### src/rtl/memory_elements_pkg.sv
// Shared types and helpers for the memory-element family (register banks, PISO).
package memory_elements_pkg;

  typedef enum logic {
    IDLE  = 1'b0,
    SHIFT = 1'b1
  } state_e;

  // Ceiling log2, never below 1 so a counter always has at least one bit.
  function automatic int unsigned clog2(input int unsigned value);
    int unsigned result;
    result = 1;
    while ((32'd1 << result) < value) begin
      result = result + 1;
    end
    return result;
  endfunction

endpackage

### src/rtl/piso_shift_reg.sv
// Parallel-in/serial-out shifter with valid/ready intake and a one-word hold
// buffer so consecutive words stream out without a gap.
module piso_shift_reg
  import memory_elements_pkg::*;
#(
  parameter int unsigned WIDTH     = 4,
  parameter bit          MSB_FIRST = 1'b1
) (
  input  logic             CLK,
  input  logic             RST_N,
  input  logic [WIDTH-1:0] D,
  input  logic             D_VALID,
  output logic             D_READY,
  input  logic             SHIFT_EN,
  output logic             Q,
  output logic             Q_VALID,
  output logic             Q_LAST,
  output logic             BUSY
);

  localparam int unsigned     CNT_W    = clog2(WIDTH);
  localparam logic [CNT_W-1:0] LAST_CNT = CNT_W'(WIDTH - 1);

  state_e           r_state;
  logic [WIDTH-1:0] r_sreg;
  logic [CNT_W-1:0] r_cnt;
  logic [WIDTH-1:0] r_hold;
  logic             r_hold_full;

  logic             w_accept;
  logic             w_at_last;
  logic             w_word_end;
  logic [WIDTH-1:0] w_shifted;
  logic             w_out_bit;

  assign w_at_last  = (r_cnt == LAST_CNT);
  assign w_accept   = D_VALID & D_READY;
  assign w_word_end = (r_state == SHIFT) & SHIFT_EN & w_at_last;

  // Move the word one place toward the output end, zero filling behind it.
  generate
    if (MSB_FIRST) begin : g_msb
      assign w_shifted = {r_sreg[WIDTH-2:0], 1'b0};
      assign w_out_bit = r_sreg[WIDTH-1];
    end else begin : g_lsb
      assign w_shifted = {1'b0, r_sreg[WIDTH-1:1]};
      assign w_out_bit = r_sreg[0];
    end
  endgenerate

  always_ff @(posedge CLK or negedge RST_N) begin
    if (!RST_N) begin
      r_state     <= IDLE;
      r_sreg      <= '0;
      r_cnt       <= '0;
      r_hold      <= '0;
      r_hold_full <= 1'b0;
    end else begin
      case (r_state)
        IDLE: begin
          if (w_accept) begin
            r_sreg  <= D;
            r_cnt   <= '0;
            r_state <= SHIFT;
          end
        end
        SHIFT: begin
          if (SHIFT_EN) begin
            if (!w_at_last) begin
              r_sreg <= w_shifted;
              r_cnt  <= r_cnt + CNT_W'(1);
            end else if (r_hold_full) begin
              r_sreg      <= r_hold;
              r_hold_full <= 1'b0;
              r_cnt       <= '0;
            end else if (w_accept) begin
              r_sreg <= D;
              r_cnt  <= '0;
            end else begin
              r_state <= IDLE;
            end
          end
          // A word arriving mid-shift parks in the hold buffer.
          if (w_accept && !w_word_end) begin
            r_hold      <= D;
            r_hold_full <= 1'b1;
          end
        end
        default: r_state <= IDLE;
      endcase
    end
  end

  assign Q_VALID = (r_state == SHIFT);
  assign Q       = Q_VALID & w_out_bit;
  assign Q_LAST  = Q_VALID & w_at_last;
  assign BUSY    = (r_state == SHIFT) | r_hold_full;
  assign D_READY = (r_state == IDLE) | ~r_hold_full;

endmodule

### config.mk
export PLATFORM = ihp-sg13g2
export DESIGN_NAME = piso_shift_reg
export DESIGN_NICKNAME = d
export VERILOG_FILES = /design/src/rtl/memory_elements_pkg.sv /design/src/rtl/piso_shift_reg.sv
export SDC_FILE = /design/constraint.sdc
export NUM_CORES = 1
export LEC_CHECK = 0
export CORE_AREA = 18 18 81 84
export DETAILED_ROUTE_END_ITERATION = 8
export DIE_AREA = 0 0 99 102
export DONT_BUFFER_PORTS = 1
export PLACE_DENSITY_LB_ADDON = 0.2
export SYNTH_ARGS = -nofsm -noshare
export SYNTH_HDL_FRONTEND = slang
export SYNTH_SLANG_ARGS = --single-unit
export TNS_END_PERCENT = 100
### constraint.sdc
create_clock -name CLK -period 2 [get_ports CLK]
set_input_delay 0.4 -clock CLK [delete_from_list [all_inputs] [get_ports CLK]]
set_output_delay 0.4 -clock CLK [all_outputs]
set_load 0.05 [all_outputs]
==> results of run 1 <==
-- power by group through the flow --
stage	registers, W	clock network (W)	logic [W]
2_1_floorplan	0.000491	0	0.000213
3_3_place_gp	0.000506	0	0.000237
3_5_place_dp	0.000507	0	0.000235
4_1_cts	0.000501	0.0000815	0.000234
5_1_grt	0.000510	0.0000908	0.000253
6_report	0.000498	0.0000788	0.000231
-- per-layer routing --
metal | wire length (um) | GRT usage [%] | share of wire [%]
Metal2 | 1013 | 7.146 | 53
Metal3 | 890 | 4.719 | 47
Metal4 | 0 | 0 | 0
Metal5 | 0 | 0 | 0
-- cells in the mapped netlist (2+ instances only) --
cell,n
mux2_1,13
nand2_2,2
nand2_1,4
and3_1,4
and2_1,2
dfrbpq_1,12
o21ai_1,4
inv_1,2
a22oi_1,3
-- worst max-delay path: stages, from the launching register on --
cell and delay [ns]:
dfrbpq_1 0.37, buf_1 0.23, and3_1 0.32
-- through the flow --
step	hold WS [ns]	area, um2
detailed placement	0.2881	1158
CTS	0.2998	1185
floorplan	0.2701	1188
global placement	0.2872	1158
global route	0.2968	1185
finish	0.3036	1185
-- cell families (layout without fill, tap and decap cells) --
family,after synthesis,after routing,share of synthesized area [%]
buffers and inverters,3,7,4.733
muxes,13,13,19.85
AOI/OAI and AO/OA,8,8,7.014
DFF,12,12,49.47
xor gates and xnor gates,1,1,1.221
and+or+nand+nor,21,21,17.71
-- worst paths after layout --
check,depth (start not counted),end,slack (ns),start
setup / recovery,2,Q_LAST,0.51,Q_VALID$_DFF_PN0_
hold / removal,1,r_hold_full$_DFFE_PN0P_,0.30,SHIFT_EN
setup reg to reg,3,r_hold[2]$_DFFE_PN0P_,0.71,Q_VALID$_DFF_PN0_
hold reg to reg,2,r_sreg[0]$_DFFE_PN0P_,0.30,r_sreg[0]$_DFFE_PN0P_
max in group asynchronous,0,r_sreg[2]$_DFFE_PN0P_,1.65,RST_N
min in group asynchronous,0,r_cnt[1]$_DFFE_PN0P_,0.32,RST_N
-- flip-flops by register name (all words and copies together), names as in the netlist --
register	count
Q_VALID	1
r_cnt	2
r_hold_full	1
r_sreg	4
r_hold	4
-- final cells by class --
type	instances	area, um2	share of cell area, %
clock buffers	3	27.22	2.297
flip-flops and latches	12	587.9	49.62
multi-input cells	43	544.3	45.94
repair buffers	2	14.52	1.225
inverters	2	10.89	0.9188
==> impl_metrics.tcl, run 1 <==
set metrics [dict create \
    num_vias 411 \
    max_slew_margin_pct 85.24 \
    yosys_warnings 1 \
    cts_max_level 1 \
    drt_iter0_markers 20 \
    syn2layout_area_growth_pct -0.3056 \
    die_h_um 102 \
    syn_inst 58 \
    finalCriticalPeriod_ns 1.490 \
    worst-setup-path-type "flop to primary output" \
    cts-root-buf "buf_2" \
    initial_core_util_pct 29.64 \
    ys_seq_elements 12 \
    num_antenna_cells 0 \
    post-route-period-util_pct 74.48 \
    synth_flop_cell "dfrbpq_1" \
    cts.clk_slew.worst_paths_ns 0.07 \
    nFillCells 278 \
    worstPathArrival_ns 1.09 \
    setup_slack_ns 0.5104 \
    cts_tree "built" \
    comb_power_share_pct 28.6 \
    grt_pass1_wl_um 3009 \
    intPower_w 0.0006065 \
    pwr-share-clk_pct 9.8 \
    status "complete, no violations" \
    clock-sinks 12 \
    grt-ovfl-total 0 \
    postCtsSetupRepairBufs 0 \
    place_ws_ns 0.6879 \
    rsz0062_at_grt "no" \
    hpwl_um 1432 \
    yosys.area.top_type_share_pct 49.47 \
    numPortBuffers 0 \
    worst_slew_pin_slew_ns 0.3701 \
    placed_cells 59 \
    p_leak_nw 179.7 \
    ir_worst_vdd_mv 3.235 \
    grt_usage_pct 2.910 \
    swShare_pct 24.92 \
    endpoint_kind "primary output" \
    sequentialPowerShare_pct 61.6 \
    final_nets 72 \
    cts_buffer_depth 2 \
    ys_seq_area_share_pct 49.47 \
    synth_top_area_cell "dfrbpq_1" \
    layout-drive-gt1-share_pct 12.90 \
    grt_max_degree 13 \
    rows 17 \
    routed_wl_um 1903 \
    n_tap_cell 0 \
    cap_violations 0 \
    cts-resized-gates 0 \
    cp_max_fo 8 \
    syn_avg_cell_area_um2 20.49 \
    p_switching_w 0.0002013 \
    via_per_inst 6.629 \
    syn_nets 66 \
    setup_violations 0 \
    worst_setup_path_start_kind "flop" \
    synth_cell_types 21 \
    wl_per_cell_um 30.69 \
    drv_fanout 0 \
    clock_latency_ns 0.17 \
    report.final.slew_viol_count 0 \
    power.density_nw_per_um2 682.0 \
    synth_area_leaders "dfrbpq_1 49%, mux2_1 20%, and3_1 4.3%" \
    dieArea_um2 10100 \
    final_cell_mix "13 x mux2_1, 12 x dfrbpq_1, 4 x nand2_1, 4 x and3_1, 4 x o21ai_1" \
    fp.coreArea_um2 4010 \
    fin_util_pct 29.55 \
    hp-class "input pin to flop" \
    syn_area_um2 1188 \
    crit_required_ns 1.60 \
    ant_nets 0 \
    cts_hold_buffers 0 \
    drcViolationCount 0 \
    gp_congestion 0.4666 \
    total_power_w 0.0008080 \
    fin_tns_setup_ns 0 \
    layout.cells.non_filler 62 \
    top_level_ports 13 \
    layout_commonest_cell "mux2_1" \
    numCtsBuffers 3 \
    die_w_um 99 \
    antenna_found_initial 0 \
    fin_skew_ns 0.003817 \
    hold_viol 0 \
    clock.fmax_ghz 0.6713 \
    grt_pass1_vias 463 \
    dr.pass1.iters 2 \
]
No activity file was read; power rests on OpenSTA's default activity.
==> inputs of run 2 (changes only) <==
clock period = 1.34 ns   (was 2 ns; I/O delays follow)
==> impl_metrics.tcl, run 2 (synthesized netlist as in run 1, its figures left out) <==
set metrics [dict create \
    max_slew_margin_pct 90.52 \
    fin_tns_setup_ns 0 \
    grt_usage_pct 3.014 \
    rows 17 \
    cap_violations 0 \
    place_ws_ns 0.3885 \
    crit_path_end "Q_LAST" \
    grt_max_degree 13 \
    final_cell_mix "13 x mux2_1, 12 x dfrbpq_1, 6 x buf_1" \
    fp.coreArea_um2 4010 \
    finalCriticalPeriod_ns 1.118 \
    fin_skew_ns 0.006164 \
    numCtsBuffers 3 \
    cp_max_fo 8 \
    cts-resized-gates 0 \
    worstPathArrival_ns 0.85 \
    routed_wl_um 1983 \
    startpoint "Q_VALID$_DFF_PN0_" \
    cts_tree "built" \
    endpoint_kind "primary output" \
    gp_congestion 0.4703 \
    top_level_ports 13 \
    setup_violations 0 \
    r2r-end "r_sreg[3]$_DFFE_PN0P_" \
    layout_commonest_cell "mux2_1" \
    syn2layout_area_growth_pct 2.137 \
    grt-ovfl-total 0 \
    worst_setup_path_start_kind "flop" \
    crit_required_ns 1.07 \
    n_tap_cell 0 \
    r2r_cells 5 \
    cts.clk_slew.worst_paths_ns 0.07 \
    postCtsSetupRepairBufs 0 \
    post_dp_cell_area_um2 1187 \
    worst_slew_pin_slew_ns 0.2377 \
    clock_latency_ns 0.18 \
    final_nets 76 \
    hpwl_um 1460 \
    multi_input_area_um2 544.3 \
    rsz0062_at_grt "no" \
    placed_cells 63 \
    num_antenna_cells 0 \
    wl_per_cell_um 30.05 \
    ir_worst_vdd_mv 3.680 \
    cts-root-buf "buf_2" \
    drt_iter0_markers 21 \
    cts_hold_buffers 0 \
    initial_core_util_pct 29.64 \
    via_per_inst 6.697 \
    report.final.slew_viol_count 0 \
    hold_viol 0 \
    dieArea_um2 10100 \
    worst-setup-path-type "flop to primary output" \
    drv_fanout 0 \
    fin_util_pct 30.27 \
    p_leak_nw 177.7 \
    clock.fmax_ghz 0.8941 \
    register_area_um2 587.9 \
    clock-sinks 12 \
    antenna_found_initial 0 \
    grt_pass1_wl_um 3117 \
    ant_nets 0 \
    reg_top3 "r_hold (4), r_sreg (4), r_cnt (2)" \
    layout-drive-gt1-share_pct 12.12 \
    die_w_um 99 \
    die_h_um 102 \
    nFillCells 277 \
    cts_max_level 1 \
    status "complete, no violations" \
    grt_pass1_vias 482 \
    num_vias 442 \
    fin_area_um2 1214 \
    numPortBuffers 0 \
    setup_slack_ns 0.2216 \
    power.density_nw_per_um2 1005 \
    drcViolationCount 0 \
    layout.cells.non_filler 66 \
    r2r_slack_ns 0.38 \
    hp-class "input pin to flop" \
    post-route-period-util_pct 83.46 \
    cts_buffer_depth 2 \
    dr.pass1.iters 3 \
    r2r-start "Q_VALID$_DFF_PN0_" \
]
run 2: routing by layer:
layer   global-route usage, %  vias up  wire (um)
Metal5                      0        -          0
Metal4                      0        0         17
Metal3                  4.757        4        950
Metal2                  7.569      207       1014
Metal1                      -      231          -
run 2: layout make-up:
type | instances | area share, %
multi-input combinational | 43 | 44.84
inverter | 2 | 0.8969
sequential | 12 | 48.43
clock buffer | 3 | 2.242
timing repair buffer | 6 | 3.587
run 2: how the worst min path moves through the flow:
stage	from	end	slack (ns)	cells past startpoint
6_report	SHIFT_EN	r_hold_full$_DFFE_PN0P_	0.17	1
5_1_grt	SHIFT_EN	r_hold_full$_DFFE_PN0P_	0.15	1
4_1_cts	SHIFT_EN	r_hold_full$_DFFE_PN0P_	0.16	1
3_5_place_dp	r_sreg[0]$_DFFE_PN0P_	r_sreg[0]$_DFFE_PN0P_	0.29	2
3_3_place_gp	r_sreg[0]$_DFFE_PN0P_	r_sreg[0]$_DFFE_PN0P_	0.30	2
2_1_floorplan	r_sreg[0]$_DFFE_PN0P_	r_sreg[0]$_DFFE_PN0P_	0.27	2
run 2: through the flow:
stage / power, W / hold WS (ns)
4_1_cts: 0.001230 / 0.1595
3_5_place_dp: 0.001110 / 0.2914
2_1_floorplan: 0.001050 / 0.2701
3_3_place_gp: 0.001117 / 0.2983
5_1_grt: 0.001284 / 0.1497
6_report: 0.001220 / 0.1660
run 2: power breakdown:
part,total [W],switching [W],internal (W)
Combinational,0.000356,0.000167,0.000189
Sequential,0.000740,0.0000670,0.000673
Clock,0.000124,0.0000792,0.0000451
run 2: worst max-delay path: stages (launching register included):
cell      delay (ns)
dfrbpq_1        0.21
buf_1           0.16
and3_1          0.31
==> inputs of run 3 (changes only) <==
clock period = 0.9 ns   (was 1.34 ns; I/O delays follow)
==> impl_metrics.tcl, run 3 (synthesized netlist as in run 1, its figures left out) <==
set metrics [dict create \
    syn2layout_area_growth_pct 24.89 \
    max_slew_margin_pct 94.87 \
    via_per_inst 5.954 \
    critPathSlowestCell "dfrbpq_2" \
    rows 17 \
    grt-ovfl-total 0 \
    critical-path-max-stage-delay_ns 0.22 \
    hp-class "input pin to flop" \
    n_tap_cell 0 \
    status "finished, violations left" \
    wl_per_cell_um 25.71 \
    p_leak_nw 165.1 \
    wl_metal3_um 1009 \
    dieArea_um2 10100 \
    power.density_nw_per_um2 1409 \
    worstPathArrival_ns 0.72 \
    post-route-period-util_pct 100.4 \
    num_vias 518 \
    initial_core_util_pct 29.64 \
    hold_ws_ns 0.09219 \
    final_nets 96 \
    cts.clk_slew.worst_paths_ns 0.06 \
    cts-root-buf "buf_2" \
    highest_layer "Metal4" \
    setup_slack_ns -0.003470 \
    top_level_ports 13 \
    clock-sinks 12 \
    cts_buffer_depth 2 \
    numCtsBuffers 3 \
    worst_slew_pin_slew_ns 0.1287 \
    ir_worst_vdd_mv 6.149 \
    drt_iter0_markers 31 \
    layout-drive-gt1-share_pct 32.18 \
    setup_violations 1 \
    cts_max_level 1 \
    hold_viol 0 \
    cts_hold_buffers 0 \
    hpwl_um 1551 \
    drcViolationCount 0 \
    num_antenna_cells 0 \
    report.final.slew_viol_count 0 \
    final_cell_mix "13 x mux2_1, 13 x buf_1, 11 x buf_2" \
    routed_wl_um 2237 \
    grt_max_degree 13 \
    grt_pass1_wl_um 3448 \
    placed_cells 69 \
    reg_top3 "r_hold (4), r_sreg (4), r_cnt (2)" \
    fin_skew_ns 0.002906 \
    ant_nets 0 \
    worst-setup-path-type "flop to primary output" \
    fp.coreArea_um2 4010 \
    grt_usage_pct 3.181 \
    route.metal4.wl_um 78 \
    endpoint_kind "primary output" \
    cap_violations 0 \
    numPortBuffers 0 \
    clock_latency_ns 0.16 \
    finalCriticalPeriod_ns 0.9035 \
    die_h_um 102 \
    crit_family "flip-flops" \
    path_buf_inv 2 \
    die_w_um 99 \
    cp_max_fo 5 \
    cts_tree "built" \
    worstPathCellList "buf_2, and3_1, buf_8" \
    antenna_found_initial 0 \
    clock.fmax_ghz 1.107 \
    violations "negative setup slack" \
    layout.cells.non_filler 87 \
    grt_pass1_vias 553 \
    dr.pass1.iters 4 \
    rsz0062_at_grt "yes" \
    drv_fanout 0 \
    gp_congestion 0.4739 \
    wl_metal2_um 1149 \
    crit_required_ns 0.72 \
    worst_setup_path_start_kind "flop" \
]
run 3: cell count changes in the layout (fill, tap and decap cells not counted), sizes merged:
cell	change
buf	+21
run 3: what timing repair did:
action                                  4_1_cts  5_1_grt
endpoints found under the setup margin        8       10
gates resized for setup                       9        7
pin swaps                                     2        6
setup buffers                                 9        5
cloned                                        0        0
run 3: final cells by class:
cell class	instances	area (um2)
inverter	2	10.89
multi-input combinational	43	551.6
fill	270	2526
sequential	12	595.1
timing repair buffer	26	292.1
clock buffer	4	34.47
run 3: worst register-to-register path: cells and delay by family, from the launching register on:
| family | cells | stage delay (ns) |
|---|---|---|
| buffers and inverters | 1 | 0.09 |
| AND/OR/NAND/NOR | 1 | 0.09 |
| flip-flops | 1 | 0.22 |
| multiplexers | 3 | 0.38 |
run 3: final timing paths:
| check | cells past startpoint | to | slack, ns | start |
|---|---|---|---|---|
| worst min register to register | 2 | r_sreg[0]$_DFFE_PN0P_ | 0.31 | r_sreg[0]$_DFFE_PN0P_ |
| max in group asynchronous | 0 | Q_VALID$_DFF_PN0_ | 0.77 | RST_N |
| worst min-delay path | 1 | r_hold_full$_DFFE_PN0P_ | 0.09 | SHIFT_EN |
| min in group asynchronous | 0 | r_hold[0]$_DFFE_PN0P_ | 0.11 | RST_N |
| worst max-delay path | 3 | Q_LAST | -0.003 | r_cnt[0]$_DFFE_PN0P_ |
| worst max register to register | 5 | r_sreg[2]$_DFFE_PN0P_ | 0.02 | r_cnt[1]$_DFFE_PN0P_ |
run 3: stage by stage:
step | setup TNS (ns) | cell area, um2 | total power, W | worst slack, ns | utilization (%)
after floorplan | -0.1961 | 1194 | 0.001567 | -0.06129 | -
after global placement | 0 | 1285 | 0.001750 | 0.006847 | 32.04
after detailed placement | -0.01400 | 1285 | 0.001752 | -0.007008 | 32.04
after CTS | 0 | 1421 | 0.002021 | 0.003194 | 35.43
after global routing | -0.3361 | 1484 | 0.002210 | -0.06488 | 37.01
final | -0.003470 | 1484 | 0.002092 | -0.003470 | 37.01
run 3: power breakdown:
part	switching, W	internal, W
logic	0.000326	0.000485
clock network	0.000104	0.0000790
registers	0.0000833	0.00101
run 3: layer usage:
layer / vias up / global-route usage (%)
Metal1: 273 / -
Metal3: 14 / 5.574
Metal2: 231 / 7.287
Metal4: 0 / 0
Metal5: - / 0
